## src/rtl/reg_bus_arbiter_if.sv

```systemverilog
// Register-bus arbiter signal bundle: two master request/ack
// channels, the shared register bus, and arbiter status.
interface reg_bus_arbiter_if #(
    parameter int pADDR_WIDTH = 8
);
    logic                   m0_req;
    logic                   m0_lock;
    logic                   m0_write;
    logic [pADDR_WIDTH-1:0] m0_addr;
    logic [7:0]             m0_wdata;
    logic                   m0_ack;
    logic [7:0]             m0_rdata;

    logic                   m1_req;
    logic                   m1_lock;
    logic                   m1_write;
    logic [pADDR_WIDTH-1:0] m1_addr;
    logic [7:0]             m1_wdata;
    logic                   m1_ack;
    logic [7:0]             m1_rdata;

    logic [pADDR_WIDTH-1:0] reg_addr;
    logic [7:0]             reg_wdata;
    logic                   reg_write;
    logic                   reg_read;
    logic [7:0]             reg_datai;

    logic                   owner;
    logic                   busy;
    logic                   locked;
    logic                   lock_timeout;

    modport slave (
        input  m0_req, m0_lock, m0_write, m0_addr, m0_wdata,
        input  m1_req, m1_lock, m1_write, m1_addr, m1_wdata,
        input  reg_datai,
        output m0_ack, m0_rdata, m1_ack, m1_rdata,
        output reg_addr, reg_wdata, reg_write, reg_read,
        output owner, busy, locked, lock_timeout
    );

    modport master (
        output m0_req, m0_lock, m0_write, m0_addr, m0_wdata,
        output m1_req, m1_lock, m1_write, m1_addr, m1_wdata,
        output reg_datai,
        input  m0_ack, m0_rdata, m1_ack, m1_rdata,
        input  reg_addr, reg_wdata, reg_write, reg_read,
        input  owner, busy, locked, lock_timeout
    );
endinterface

```

## src/rtl/reg_bus_arbiter.sv

```systemverilog
// Two-master round-robin arbiter for the 8-bit register bus,
// with optional bus lock and forced lock release on idle timeout.
module reg_bus_arbiter #(
    parameter int pADDR_WIDTH   = 8,
    parameter int pREAD_LATENCY = 2,
    parameter int pLOCK_TIMEOUT = 255
) (
    input  logic             clk_usb,
    input  logic             reset,
    reg_bus_arbiter_if.slave bus
);

    typedef enum logic [1:0] {
        IDLE,
        XFER,
        ACK
    } state_t;

    localparam logic [3:0]  RL_LAST = 4'(pREAD_LATENCY - 1);
    localparam logic [16:0] TMO     = 17'(pLOCK_TIMEOUT);

    state_t                 state_q, state_d;
    logic                   owner_q, owner_d;
    logic                   last_q, last_d;
    logic                   locked_q, locked_d;
    logic                   lto_q, lto_d;
    logic                   wr_q, wr_d;
    logic [pADDR_WIDTH-1:0] addr_q, addr_d;
    logic [7:0]             wdata_q, wdata_d;
    logic [3:0]             cnt_q, cnt_d;
    logic [15:0]            lcnt_q, lcnt_d;
    logic [7:0]             rdata0_q, rdata0_d;
    logic [7:0]             rdata1_q, rdata1_d;

    logic own_req;
    logic tmo;
    logic hold;
    logic e0;
    logic e1;
    logic grant;
    logic gnt_id;

    // State and datapath registers; reset aborts any access in flight.
    always_ff @(posedge clk_usb or posedge reset) begin
        if (reset) begin
            state_q  <= IDLE;
            owner_q  <= 1'b0;
            last_q   <= 1'b1;
            locked_q <= 1'b0;
            lto_q    <= 1'b0;
            wr_q     <= 1'b0;
            addr_q   <= '0;
            wdata_q  <= '0;
            cnt_q    <= '0;
            lcnt_q   <= '0;
            rdata0_q <= '0;
            rdata1_q <= '0;
        end else begin
            state_q  <= state_d;
            owner_q  <= owner_d;
            last_q   <= last_d;
            locked_q <= locked_d;
            lto_q    <= lto_d;
            wr_q     <= wr_d;
            addr_q   <= addr_d;
            wdata_q  <= wdata_d;
            cnt_q    <= cnt_d;
            lcnt_q   <= lcnt_d;
            rdata0_q <= rdata0_d;
            rdata1_q <= rdata1_d;
        end
    end

    // Arbitration, lock bookkeeping and access sequencing.
    always_comb begin
        state_d  = state_q;
        owner_d  = owner_q;
        last_d   = last_q;
        locked_d = locked_q;
        lto_d    = lto_q;
        wr_d     = wr_q;
        addr_d   = addr_q;
        wdata_d  = wdata_q;
        cnt_d    = cnt_q;
        lcnt_d   = lcnt_q;
        rdata0_d = rdata0_q;
        rdata1_d = rdata1_q;
        own_req  = owner_q ? bus.m1_req : bus.m0_req;
        tmo      = 1'b0;
        hold     = 1'b0;
        e0       = 1'b0;
        e1       = 1'b0;
        grant    = 1'b0;
        gnt_id   = last_q;

        unique case (state_q)
            IDLE: begin
                if (locked_q && !own_req) begin
                    lcnt_d = lcnt_q + 16'd1;
                    if (({1'b0, lcnt_q} + 17'd1) == TMO) begin
                        tmo      = 1'b1;
                        locked_d = 1'b0;
                        lto_d    = 1'b1;
                        lcnt_d   = '0;
                    end
                end
                hold = locked_q && !tmo;
                e0   = bus.m0_req && !(hold && owner_q);
                e1   = bus.m1_req && !(hold && !owner_q);
                if (e0 && e1) begin
                    grant  = 1'b1;
                    gnt_id = !last_q;
                end else if (e0) begin
                    grant  = 1'b1;
                    gnt_id = 1'b0;
                end else if (e1) begin
                    grant  = 1'b1;
                    gnt_id = 1'b1;
                end
                if (grant) begin
                    owner_d = gnt_id;
                    last_d  = gnt_id;
                    lcnt_d  = '0;
                    addr_d  = gnt_id ? bus.m1_addr : bus.m0_addr;
                    wdata_d = gnt_id ? bus.m1_wdata : bus.m0_wdata;
                    wr_d    = gnt_id ? bus.m1_write : bus.m0_write;
                    cnt_d   = RL_LAST;
                    state_d = XFER;
                end
            end
            XFER: begin
                if (wr_q) begin
                    state_d = ACK;
                end else if (cnt_q == 4'd0) begin
                    if (owner_q) begin
                        rdata1_d = bus.reg_datai;
                    end else begin
                        rdata0_d = bus.reg_datai;
                    end
                    state_d = ACK;
                end else begin
                    cnt_d = cnt_q - 4'd1;
                end
            end
            ACK: begin
                locked_d = owner_q ? bus.m1_lock : bus.m0_lock;
                if (wr_q && (addr_q == '0)) begin
                    lto_d = 1'b0;
                end
                state_d = IDLE;
            end
            default: begin
                state_d = IDLE;
            end
        endcase
    end

    assign bus.reg_addr     = addr_q;
    assign bus.reg_wdata    = wdata_q;
    assign bus.reg_write    = (state_q == XFER) && wr_q;
    assign bus.reg_read     = (state_q == XFER) && !wr_q;
    assign bus.m0_ack       = (state_q == ACK) && !owner_q;
    assign bus.m1_ack       = (state_q == ACK) && owner_q;
    assign bus.m0_rdata     = rdata0_q;
    assign bus.m1_rdata     = rdata1_q;
    assign bus.owner        = owner_q;
    assign bus.busy         = (state_q != IDLE);
    assign bus.locked       = locked_q;
    assign bus.lock_timeout = lto_q;

endmodule

```

## src/flat_wrapper.sv

```systemverilog
// flat-port wrapper written by rule: the top's interface ports become plain ports
module reg_bus_arbiter_flat 
#(
    parameter int pADDR_WIDTH   = 8,
    parameter int pREAD_LATENCY = 2,
    parameter int pLOCK_TIMEOUT = 255
)
  (clk_usb, reset, bus_m0_req, bus_m0_lock, bus_m0_write, bus_m0_addr, bus_m0_wdata, bus_m1_req, bus_m1_lock, bus_m1_write, bus_m1_addr, bus_m1_wdata, bus_reg_datai, bus_m0_ack, bus_m0_rdata, bus_m1_ack, bus_m1_rdata, bus_reg_addr, bus_reg_wdata, bus_reg_write, bus_reg_read, bus_owner, bus_busy, bus_locked, bus_lock_timeout);
  reg_bus_arbiter_if #(.pADDR_WIDTH(pADDR_WIDTH)) bus_i ();
  input  logic clk_usb;
  input  logic reset;
  input wire logic [$bits(bus_i.m0_req)-1:0] bus_m0_req;
  input wire logic [$bits(bus_i.m0_lock)-1:0] bus_m0_lock;
  input wire logic [$bits(bus_i.m0_write)-1:0] bus_m0_write;
  input wire logic [$bits(bus_i.m0_addr)-1:0] bus_m0_addr;
  input wire logic [$bits(bus_i.m0_wdata)-1:0] bus_m0_wdata;
  input wire logic [$bits(bus_i.m1_req)-1:0] bus_m1_req;
  input wire logic [$bits(bus_i.m1_lock)-1:0] bus_m1_lock;
  input wire logic [$bits(bus_i.m1_write)-1:0] bus_m1_write;
  input wire logic [$bits(bus_i.m1_addr)-1:0] bus_m1_addr;
  input wire logic [$bits(bus_i.m1_wdata)-1:0] bus_m1_wdata;
  input wire logic [$bits(bus_i.reg_datai)-1:0] bus_reg_datai;
  output wire logic [$bits(bus_i.m0_ack)-1:0] bus_m0_ack;
  output wire logic [$bits(bus_i.m0_rdata)-1:0] bus_m0_rdata;
  output wire logic [$bits(bus_i.m1_ack)-1:0] bus_m1_ack;
  output wire logic [$bits(bus_i.m1_rdata)-1:0] bus_m1_rdata;
  output wire logic [$bits(bus_i.reg_addr)-1:0] bus_reg_addr;
  output wire logic [$bits(bus_i.reg_wdata)-1:0] bus_reg_wdata;
  output wire logic [$bits(bus_i.reg_write)-1:0] bus_reg_write;
  output wire logic [$bits(bus_i.reg_read)-1:0] bus_reg_read;
  output wire logic [$bits(bus_i.owner)-1:0] bus_owner;
  output wire logic [$bits(bus_i.busy)-1:0] bus_busy;
  output wire logic [$bits(bus_i.locked)-1:0] bus_locked;
  output wire logic [$bits(bus_i.lock_timeout)-1:0] bus_lock_timeout;
  assign bus_i.m0_req = bus_m0_req;
  assign bus_i.m0_lock = bus_m0_lock;
  assign bus_i.m0_write = bus_m0_write;
  assign bus_i.m0_addr = bus_m0_addr;
  assign bus_i.m0_wdata = bus_m0_wdata;
  assign bus_i.m1_req = bus_m1_req;
  assign bus_i.m1_lock = bus_m1_lock;
  assign bus_i.m1_write = bus_m1_write;
  assign bus_i.m1_addr = bus_m1_addr;
  assign bus_i.m1_wdata = bus_m1_wdata;
  assign bus_i.reg_datai = bus_reg_datai;
  assign bus_m0_ack = bus_i.m0_ack;
  assign bus_m0_rdata = bus_i.m0_rdata;
  assign bus_m1_ack = bus_i.m1_ack;
  assign bus_m1_rdata = bus_i.m1_rdata;
  assign bus_reg_addr = bus_i.reg_addr;
  assign bus_reg_wdata = bus_i.reg_wdata;
  assign bus_reg_write = bus_i.reg_write;
  assign bus_reg_read = bus_i.reg_read;
  assign bus_owner = bus_i.owner;
  assign bus_busy = bus_i.busy;
  assign bus_locked = bus_i.locked;
  assign bus_lock_timeout = bus_i.lock_timeout;
  reg_bus_arbiter #(.pADDR_WIDTH(pADDR_WIDTH), .pREAD_LATENCY(pREAD_LATENCY), .pLOCK_TIMEOUT(pLOCK_TIMEOUT)) u_core (.clk_usb(clk_usb), .reset(reset), .bus(bus_i));
endmodule
```

## config.mk

```make
export PLATFORM = asap7
export DESIGN_NAME = reg_bus_arbiter_flat
export DESIGN_NICKNAME = d
export VERILOG_FILES = /design/src/rtl/reg_bus_arbiter_if.sv /design/src/rtl/reg_bus_arbiter.sv /design/src/flat_wrapper.sv
export SDC_FILE = /design/constraint.sdc
export NUM_CORES = 1
export LEC_CHECK = 0
export BUFFER_PORTS_ARGS = -buffer_cell BUFx2_ASAP7_75t_R
export CAP_MARGIN = 30
export CORE_AREA = 1 1 12.6 12.8
export CORNER = WC
export DETAILED_ROUTE_END_ITERATION = 7
export DIE_AREA = 0 0 13.6 13.8
export PLACE_DENSITY = 0.73
export SKIP_LAST_GASP = 1
export SLEW_MARGIN = 20
export SYNTH_ARGS = -nofsm -noshare
export SYNTH_HDL_FRONTEND = slang
export SYNTH_SLANG_ARGS = --single-unit
export TNS_END_PERCENT = 100
```

## constraint.sdc

```tcl
# times in ps, capacitances in fF
create_clock -name clk_usb -period 1320 [get_ports clk_usb]
set_input_delay 198 -clock clk_usb [delete_from_list [all_inputs] [get_ports clk_usb]]
set_output_delay 198 -clock clk_usb [all_outputs]
set_load 2 [all_outputs]
```

==> impl_metrics.json, run 1 <==
{
  "r2r_end": "u_core.bus.reg_addr[1]",
  "hold_viol_final": 0,
  "grt_pass1_wl_um": 1833,
  "area_delta_synth_final_pct": 17.61,
  "ys_seq_area_frac": 0.3962,
  "antenna_cells": 0,
  "critPathSlowestCell": "DFFASRHQNx1",
  "p_leak_nw": 601.4,
  "pwr-share-clk": 0.125,
  "synth_xor_area_frac": 0,
  "p_per_area_nw_per_um2": 3544,
  "cts-root-buf": "BUFx4",
  "clock_latency_ps": 92,
  "maxCapViolCount": 0,
  "synth_simple_gate_area_frac": 0.2100,
  "path_cells": "OR5x1 > OR4x1 > AND4x1 > OA221x2 > OAI21x1 > OR2x2 > OA31x2",
  "die_x_um": 13.60,
  "crit_fanout": 17,
  "clock-sinks": 59,
  "r2r_start": "u_core.lcnt_q[0]",
  "overflow": 0,
  "internal_power_w": 0.0001412,
  "fin_skew_ps": 6.719,
  "num_rows": 43,
  "synthFlopType": "DFFASRHQNx1",
  "drc_errors": 0,
  "initial_utilization": 0.4208,
  "crit_arrival_ps": 820,
  "grt_pass1_vias": 3917,
  "fp.dieArea_um2": 187.7,
  "port_buffers": 87,
  "holdBufCountCts": 0,
  "synthArstFlopShare": 1.000,
  "die_h_um": 13.80,
  "end_kind": "flop",
  "cp_slowest_stage_delay_ps": 136,
  "period_minus_slack_ps": 758.2,
  "combPwrFrac": 0.548,
  "status": "completed",
  "finalWirelength_um": 1104,
  "vias_per_cell": 6.577,
  "ant_nets": 0,
  "grt_setup_unrepaired": "no",
  "drive_gt1_frac": 0.4277,
  "crit_path_start": "u_core.lcnt_q[0]",
  "nets": 555,
  "track_usage": 0.07467,
  "cts_tree": "built",
  "yosys.area.top_type": "DFFASRHQNx1",
  "ys_types": 37,
  "crit_path_end": "u_core.bus.reg_addr[1]",
  "dp.final_hpwl_um": 830.6,
  "synth.ff_latch_count": 59,
  "ir_drop_mv": 1.217,
  "setup_viol": 0,
  "fin_tns_setup_ps": 0,
  "avgSynthCellArea_um2": 0.1501,
  "firstDrtPassIters": 4,
  "r2r_slack_ps": 562,
  "drtIter0Drc": 82,
  "tightest_slew_ps": 219.0,
  "hp-class": "reg -> reg",
  "crit_path_start_kind": "flop",
  "min_path_cells": 1,
  "synth_fa_ha_area_frac": 0,
  "postCtsSetupBuffers": 0,
  "swShare": 0.3972,
  "htreeDepth": 3,
  "syn_inst": 376,
  "cts_resized": 0,
  "crit_required_ps": 1382,
  "io_pins": 88,
  "dpl_worst_slack_ps": 569.4,
  "gp_congestion": 0.5311,
  "clkTransAtPathRegs_ps": 33,
  "clk_path_buf_depth": 2,
  "worstSetupPathType": "reg -> reg",
  "reg2reg_depth": 7,
  "syn_area_um2": 56.45,
  "synth_comb_area_leader": "compound AO/OA/AOI/OAI gates",
  "synthTopCellsByArea": "DFFASRHQNx1, OA31x2, OA21x2",
  "synth_most_common_cell": "DFFASRHQNx1",
  "grt_max_degree": 34,
  "avgRoutedWirePerCell_um": 1.846,
  "switching_power_w": 0.00009347,
  "fmax_mhz": 1319,
  "final.period_utilization": 0.5744,
  "synth_compound_area_frac": 0.2931,
  "numCtsBuffers": 9,
  "fin_ws_ps": 561.8,
  "relSlewSlack": 0.3156,
  "slew_violations": 0,
  "synth_top_cells_by_count": "DFFASRHQNx1, INVx1, OA31x2",
  "num_vias": 3933,
  "core_area_um2": 134.2,
  "seq_power_share": 0.328,
  "yosysTopAreaCellShare": 0.3962,
  "yosysWarnings": 1
}
[power groups by stage]
stage	Clock [W]	Combinational [W]	Sequential [W]
final	0.0000293	0.000129	0.0000771
after global routing	0.0000315	0.000136	0.0000784
after CTS	0.0000301	0.000130	0.0000771
after detailed placement	0	0.000129	0.0000782
after global placement	0	0.000127	0.0000777
after floorplan	0	0.000114	0.0000741
[metal layers]
metal  GRT usage  part of all wire  wire, µm  up-vias
M1             -                 -         -     1504
M2        0.1514              0.34       375     2145
M3        0.1556              0.52       579      227
M4       0.03279             0.098       108       57
M5       0.02567             0.037        41        0
M6             0                 0         0        0
M7             0                 0         0        -
[layout by cell type (no fill, tap or decap), drive strengths merged, types with 3 or more instances in the layout]
cell,n
AND3,7
AND5,3
OA31,36
OR2,29
DFFASRHQN,59
AOI21,4
NOR2,9
BUF,100
NAND2,24
AO21,21
INV,58
AND4,22
AND2,4
OA21,29
OAI21,15
NOR3,4
TIEHI,59
OR3,14
[area by class of cell]
cell class                      instances  area [µm²]
Clock buffer                            9      0.9185
Clock inverter                          7      0.6415
Tap cell                               86       2.508
Inverter                               51       2.260
Tie cell                               59       2.581
Timing Repair Buffer                   91       6.721
Multi-Input combinational cell        236       28.40
Fill cell                             680       67.77
Sequential cell                        59       22.37
[worst min-delay path by stage]
stage,startpoint,to,slack (ps)
final,u_core.wr_q,u_core.state_q[1],81
after global routing,u_core.wr_q,u_core.state_q[1],85
after CTS,u_core.wr_q,u_core.state_q[1],81
after detailed placement,u_core.wr_q,u_core.state_q[1],85
after global placement,u_core.wr_q,u_core.state_q[1],84
after floorplan,u_core.cnt_q[3],u_core.cnt_q[3],82
[registers in the layout, summed over array words and instances (netlist names), 2 cells and up]
| signal | cells |
|---|---|
| u_core.bus.m0_rdata | 8 |
| u_core.bus.m1_rdata | 8 |
| u_core.bus.reg_addr | 8 |
| u_core.bus.reg_wdata | 8 |
| u_core.cnt_q | 4 |
| u_core.lcnt_q | 16 |
| u_core.state_q | 2 |
[metrics by stage]
stage	power (W)	std cells	cell area [µm²]	hold slack, ps	util
after CTS	0.0002368	598	66.40	81.17	0.4949
after global placement	0.0002051	580	64.60	83.93	0.4815
final	0.0002353	598	66.40	80.83	0.4949
after detailed placement	0.0002073	582	64.84	85.00	0.4833
after floorplan	0.0001883	434	58.99	81.55	-
after global routing	0.0002453	598	66.40	85.29	0.4949
[worst max-delay path: cells and delay by family, from the launching register on]
| kind | cells | cell delay, ps |
|---|---|---|
| AO/OA/AOI/OAI | 3 | 223 |
| flip-flops | 1 | 136 |
| AND/OR/NAND/NOR | 4 | 362 |
[logic make-up after synthesis]
family	after synthesis
and+or+nand+nor	120
AOI/OAI and AO/OA	116
buffers and inverters	80
DFF	59
other	1
No activity file was read; power rests on OpenSTA's default activity.
==> run 2, diff against run 1 <==
--- a/config.mk
+++ b/config.mk
@@ -5,12 +5,13 @@
 export SDC_FILE = /design/constraint.sdc
 export NUM_CORES = 1
 export LEC_CHECK = 0
+export ABC_AREA = 1
 export BUFFER_PORTS_ARGS = -buffer_cell BUFx2_ASAP7_75t_R
 export CAP_MARGIN = 30
-export CORE_AREA = 1 1 12.6 12.8
+export CORE_AREA = 1 1 13 13.2
 export CORNER = WC
 export DETAILED_ROUTE_END_ITERATION = 7
-export DIE_AREA = 0 0 13.6 13.8
+export DIE_AREA = 0 0 14 14.2
 export PLACE_DENSITY = 0.73
 export SKIP_LAST_GASP = 1
 export SLEW_MARGIN = 20
==> constraint.sdc (replaced) <==
# times in ps, capacitances in fF
create_clock -name clk_usb -period 754 [get_ports clk_usb]
set_input_delay 113.1 -clock clk_usb [delete_from_list [all_inputs] [get_ports clk_usb]]
set_output_delay 113.1 -clock clk_usb [all_outputs]
set_load 2 [all_outputs]
==> impl_metrics.json, run 2 <==
{
  "firstDrtPassIters": 3,
  "drive_gt1_frac": 0.2453,
  "regMostFlops": "u_core.lcnt_q",
  "holdBufCountCts": 0,
  "final.period_utilization": 0.9589,
  "yosysTopAreaCellShare": 0.3724,
  "crit_required_ps": 813,
  "hp-class": "in -> reg",
  "p_per_area_nw_per_um2": 5696,
  "io_pins": 88,
  "hold_viol_final": 0,
  "fp.dieArea_um2": 198.8,
  "swShare": 0.4530,
  "clkTransAtPathRegs_ps": 31,
  "clk_path_buf_depth": 2,
  "r2r_end": "u_core.lcnt_q[13]",
  "cp_common_cell": "NAND2x1",
  "largest_reg_flops": 16,
  "worstSetupPathType": "reg -> reg",
  "final_common_cell": "BUFx2",
  "numCtsBuffers": 9,
  "reg2reg_depth": 17,
  "p_leak_nw": 693.3,
  "htreeDepth": 3,
  "cp.depth": 17,
  "cp_slowest_stage_delay_ps": 109,
  "dpl_worst_slack_ps": 14.69,
  "fill_cells": 756,
  "vias_per_cell": 6.091,
  "maxCapViolCount": 0,
  "status": "completed",
  "combPwrFrac": 0.568,
  "relSlewSlack": 0.2689,
  "synthFlopType": "DFFASRHQNx1",
  "min_path_cells": 3,
  "internal_power_w": 0.0002286,
  "critPathSlowestCell": "DFFASRHQNx1",
  "clock_latency_ps": 90,
  "finalWirelength_um": 1234,
  "period_minus_slack_ps": 723.0,
  "dpl_cell_area_um2": 71.05,
  "pwr-share-clk": 0.133,
  "dp.final_hpwl_um": 966,
  "yosys.area.top_type": "DFFASRHQNx1",
  "r2r_start": "u_core.lcnt_q[2]",
  "fmax_mhz": 1383,
  "stdcell_area_um2": 73.60,
  "antenna_cells": 0,
  "crit_path_start_kind": "flop",
  "synth_top_cells_by_count": "INVx1, NAND2x1, DFFASRHQNx1",
  "fin_skew_ps": 6.254,
  "switching_power_w": 0.0001899,
  "die_h_um": 14.20,
  "slew_violations": 0,
  "clock-sinks": 59,
  "num_rows": 44,
  "overflow": 0,
  "ant_nets": 0,
  "syn_inst": 480,
  "ys_seq_area_frac": 0.3724,
  "avgRoutedWirePerCell_um": 1.695,
  "fin_ws_ps": 30.99,
  "port_buffers": 87,
  "ys_types": 29,
  "grt_max_degree": 39,
  "tightest_slew_ps": 233.9,
  "ir_drop_mv": 1.549,
  "avgSynthCellArea_um2": 0.1251,
  "grt_pass1_vias": 4459,
  "r2r_slack_ps": 31,
  "synthArstFlopShare": 1.000,
  "multi_input_area_um2": 31.93,
  "crit_path_start": "u_core.lcnt_q[2]",
  "initial_utilization": 0.4236,
  "synth_most_common_cell": "INVx1",
  "cts_tree": "built",
  "path_cells": "INVx1 > NAND2x2 > NOR2x2 > NAND2x1 > NAND2x1 > NAND2x1 > NOR2x1 > NAND2x1 > NOR2x1 > AOI21x1 > AOI21x1 > BUFx2 > NOR2x1 > BUFx2 > AND2x2 > NAND2x1 > NAND2x1",
  "num_vias": 4434,
  "crit_fanout": 7,
  "die_x_um": 14,
  "core_area_um2": 141.8,
  "register_area_um2": 22.37,
  "finalPower_w": 0.0004192,
  "yosysWarnings": 1,
  "synthTopCellsByArea": "DFFASRHQNx1, NAND2x1, OAI21x1",
  "track_usage": 0.07988,
  "holdPathEnd": "u_core.bus.reg_addr[5]",
  "hold_start": "bus_m1_addr[5]",
  "drc_errors": 0,
  "seq_power_share": 0.299,
  "setup_viol": 0,
  "crit_arrival_ps": 782,
  "gp_congestion": 0.5639,
  "cp_top_family": "simple AND/OR/NAND/NOR gates",
  "cts-root-buf": "BUFx4",
  "synth.ff_latch_count": 59,
  "end_kind": "flop",
  "area_delta_synth_final_pct": 22.55,
  "path_buf_inv": 3,
  "grt_pass1_wl_um": 2030,
  "syn_area_um2": 60.06,
  "nets": 684,
  "final_cell_mix": "BUFx2, INVx1, NAND2x1",
  "drtIter0Drc": 63
}
[run 2: power by group through the flow]
stage | logic (W) | clock network [W] | registers (W)
finish | 0.000238 | 0.0000556 | 0.000125
global placement | 0.000227 | 0 | 0.000126
floorplan | 0.000188 | 0 | 0.000121
detailed placement | 0.000234 | 0 | 0.000127
global route | 0.000251 | 0.0000593 | 0.000127
CTS | 0.000234 | 0.0000566 | 0.000125
[run 2: kinds of logic after synthesis]
logic type / after synthesis / synth area share
AND/OR/NAND/NOR: 194 / 0.3193
buffers and inverters: 115 / 0.09663
AO/OA/AOI/OAI: 105 / 0.1950
flip-flops: 59 / 0.3724
XOR/XNOR: 6 / 0.01602
other: 1 / 0.0007283
[run 2: repair_timing]
action	CTS	global route
setup buffers	0	7
setup endpoints to repair	0	34
gates resized for setup	0	7
[run 2: final cells by class]
class	instances	area share
Multi-Input combinational cell	305	0.4338
Sequential cell	59	0.3039
Timing Repair Buffer	107	0.1121
Inverter	95	0.05725
Tie cell	59	0.03506
Tap cell	88	0.03487
Clock buffer	14	0.02199
Clock inverter	1	0.0009905
[run 2: per-layer routing]
metal / vias up / part of all wire / routed length (µm) / track usage
M1: 1731 / - / - / -
M2: 2393 / 0.35 / 430 / 0.1597
M3: 233 / 0.50 / 619 / 0.1640
M4: 77 / 0.089 / 110 / 0.03087
M5: 0 / 0.060 / 74 / 0.03650
M6: 0 / 0 / 0 / 0
M7: - / 0 / 0 / 0
[run 2: worst register-to-register path, delay by kind of cell, from the launching register on]
family	cells	stage delay, ps
buffers and inverters	3	154
AOI/OAI and AO/OA	2	63
DFF	1	109
and+or+nand+nor	12	368
[run 2: how the worst max path moves through the flow]
stage                              endpoint  slack [ps]
detailed placement         u_core.lcnt_q[3]          15
floorplan                  u_core.bus.owner          56
global route               u_core.lcnt_q[9]          -2
CTS                        u_core.lcnt_q[7]          13
finish                    u_core.lcnt_q[13]          31
global placement    u_core.bus.reg_wdata[1]          33
[run 2: stage by stage]
step | setup TNS, ps | utilization | instances | hold slack (ps)
floorplan | 0 | - | 538 | 80.38
global placement | 0 | 0.4983 | 703 | 91.05
detailed placement | 0 | 0.5011 | 706 | 91.90
CTS | 0 | 0.5131 | 721 | 43.69
global route | -1.990 | 0.5191 | 728 | 38.58
finish | 0 | 0.5191 | 728 | 46.99
==> run 3, diff against run 2 <==
--- a/config.mk
+++ b/config.mk
@@ -6,13 +6,13 @@
 export NUM_CORES = 1
 export LEC_CHECK = 0
 export ABC_AREA = 1
-export BUFFER_PORTS_ARGS = -buffer_cell BUFx2_ASAP7_75t_R
 export CAP_MARGIN = 30
 export CORE_AREA = 1 1 13 13.2
 export CORNER = WC
 export DETAILED_ROUTE_END_ITERATION = 7
 export DIE_AREA = 0 0 14 14.2
-export PLACE_DENSITY = 0.73
+export DONT_BUFFER_PORTS = 1
+export PLACE_DENSITY = 0.67
 export SKIP_LAST_GASP = 1
 export SLEW_MARGIN = 20
 export SYNTH_ARGS = -nofsm -noshare
==> impl_metrics.json, run 3 (synthesis results as in run 2) <==
{
  "end_kind": "flop",
  "port_buffers": 0,
  "slew_violations": 0,
  "grt_pass1_wl_um": 1847,
  "drtIter0Drc": 77,
  "fin_cells": 636,
  "fin_tns_setup_ps": 0,
  "period_minus_slack_ps": 722.4,
  "wl_m4_um": 100,
  "final_cell_mix": "INVx1, NAND2x1, DFFASRHQNx1, TIEHIx1, OAI21x1",
  "p_leak_nw": 591.1,
  "crit_path_start_kind": "flop",
  "status": "completed",
  "placed_cells": 620,
  "crit_required_ps": 834,
  "cts-root-buf": "BUFx4",
  "highest_layer": "M5",
  "clock-sinks": 59,
  "r2r_end": "u_core.cnt_q[2]",
  "min_path_cells": 2,
  "hp-class": "in -> reg",
  "final_common_cell": "INVx1",
  "crit_arrival_ps": 802,
  "dp.final_hpwl_um": 893.2,
  "clkTransAtPathRegs_ps": 32,
  "drive_gt1_frac": 0.1168,
  "core_area_um2": 141.8,
  "firstDrtPassIters": 2,
  "clk_path_buf_depth": 2,
  "cts_tree": "built",
  "numCtsBuffers": 9,
  "maxCapViolCount": 0,
  "die_x_um": 14,
  "crit_path_end": "u_core.cnt_q[2]",
  "grt_setup_unrepaired": "no",
  "gp_congestion": 0.5632,
  "track_usage": 0.07303,
  "worstSetupPathType": "reg -> reg",
  "num_vias": 3981,
  "wl_m2_um": 410,
  "reg2reg_depth": 15,
  "fmax_mhz": 1384,
  "clock_latency_ps": 90,
  "antenna_cells": 0,
  "die_h_um": 14.20,
  "crit_fanout": 11,
  "relSlewSlack": 0.3272,
  "drc_errors": 0,
  "io_pins": 88,
  "r2r_start": "u_core.lcnt_q[4]",
  "fp.dieArea_um2": 198.8,
  "r2r_slack_ps": 32,
  "crit_path_start": "u_core.lcnt_q[4]",
  "overflow": 0,
  "grt_pass1_vias": 3806,
  "vias_per_cell": 6.259,
  "m3WireLength_um": 558,
  "holdBufCountCts": 0,
  "area_delta_synth_final_pct": 10.88,
  "fin_skew_ps": 6.068,
  "ir_drop_mv": 1.491,
  "finalWirelength_um": 1128,
  "largest_reg_flops": 16,
  "regMostFlops": "u_core.lcnt_q",
  "ant_nets": 0,
  "tightest_slew_ps": 215.3,
  "hold_viol_final": 0,
  "grt_max_degree": 45,
  "initial_utilization": 0.4236,
  "setup_viol": 0,
  "htreeDepth": 3,
  "final.period_utilization": 0.9581,
  "num_rows": 44,
  "nets": 591,
  "p_per_area_nw_per_um2": 5815,
  "avgRoutedWirePerCell_um": 1.774
}
## run 3: changes by cell type in the layout (fill, tap and decap cells not counted), moves of 3 or more
| cell | before | now |
|---|---|---|
| BUFx2 | 100 | 10 |
| BUFx6f | 4 | 0 |
| BUFx3 | 2 | 5 |
| BUFx4f | 3 | 0 |
## run 3: area by class of cell
class,count,area (µm²)
inverters,95,4.214
repair buffers,14,1.094
well taps,88,2.566
flip-flops and latches,59,22.37
clock buffers,14,1.750
clock inverters,2,0.1750
tie cells,59,2.581
multi-input cells,305,31.84
fillers,746,75.19
## run 3: metal layers
metal	vias up	global-route usage
M4	67	0.03067
M7	-	0
M2	2157	0.1476
M1	1546	-
M3	211	0.1508
M5	0	0.02759
M6	0	0
## run 3: how the worst min path moves through the flow
stage | from | endpoint
after detailed placement | u_core.bus.lock_timeout | u_core.bus.lock_timeout
after global placement | u_core.bus.lock_timeout | u_core.bus.lock_timeout
after global routing | bus_m1_wdata[6] | u_core.bus.reg_wdata[6]
final | bus_m1_addr[0] | u_core.bus.reg_addr[0]
after floorplan | u_core.bus.lock_timeout | u_core.bus.lock_timeout
after CTS | bus_m1_addr[0] | u_core.bus.reg_addr[0]
## run 3: per-stage QoR
step,hold WS (ps),cell area (µm²),power [W],util,setup slack [ps]
floorplan,80.38,62.59,0.0003097,-,56.18
global placement,94.20,64.60,0.0003259,0.4557,32.72
detailed placement,93.49,64.60,0.0003290,0.4557,18.83
CTS,17.37,66.53,0.0003899,0.4693,12.40
global route,13.40,66.59,0.0004048,0.4697,1.426
finish,18.94,66.59,0.0003872,0.4697,31.60
## run 3: worst max-delay path, cell delays in order, from the launching register on
cell and delay (ps):
DFFASRHQNx1 121, NOR2x1 51, NAND2x2 28, NOR2x2 23, BUFx2 46, NOR3x1 32
NAND2x1 29, NOR2x1 24, NAND2x1 32, NOR2x1 26, AOI21x1 34, AOI21x1 47
OAI21x1 65, BUFx3 72, AND2x2 59, OAI21x1 19
## run 3: report_power, final
part           total [W]  switching (W)  leakage (nW)  internal (W)
clock          0.0000611      0.0000267          33.7     0.0000344
combinational   0.000201       0.000134           429     0.0000668
sequential      0.000125      0.0000208           128      0.000104
## run 3: repair_timing
action                     CTS  global route
setup buffers                0             0
resized for setup            0             4
setup endpoints to repair    0            26
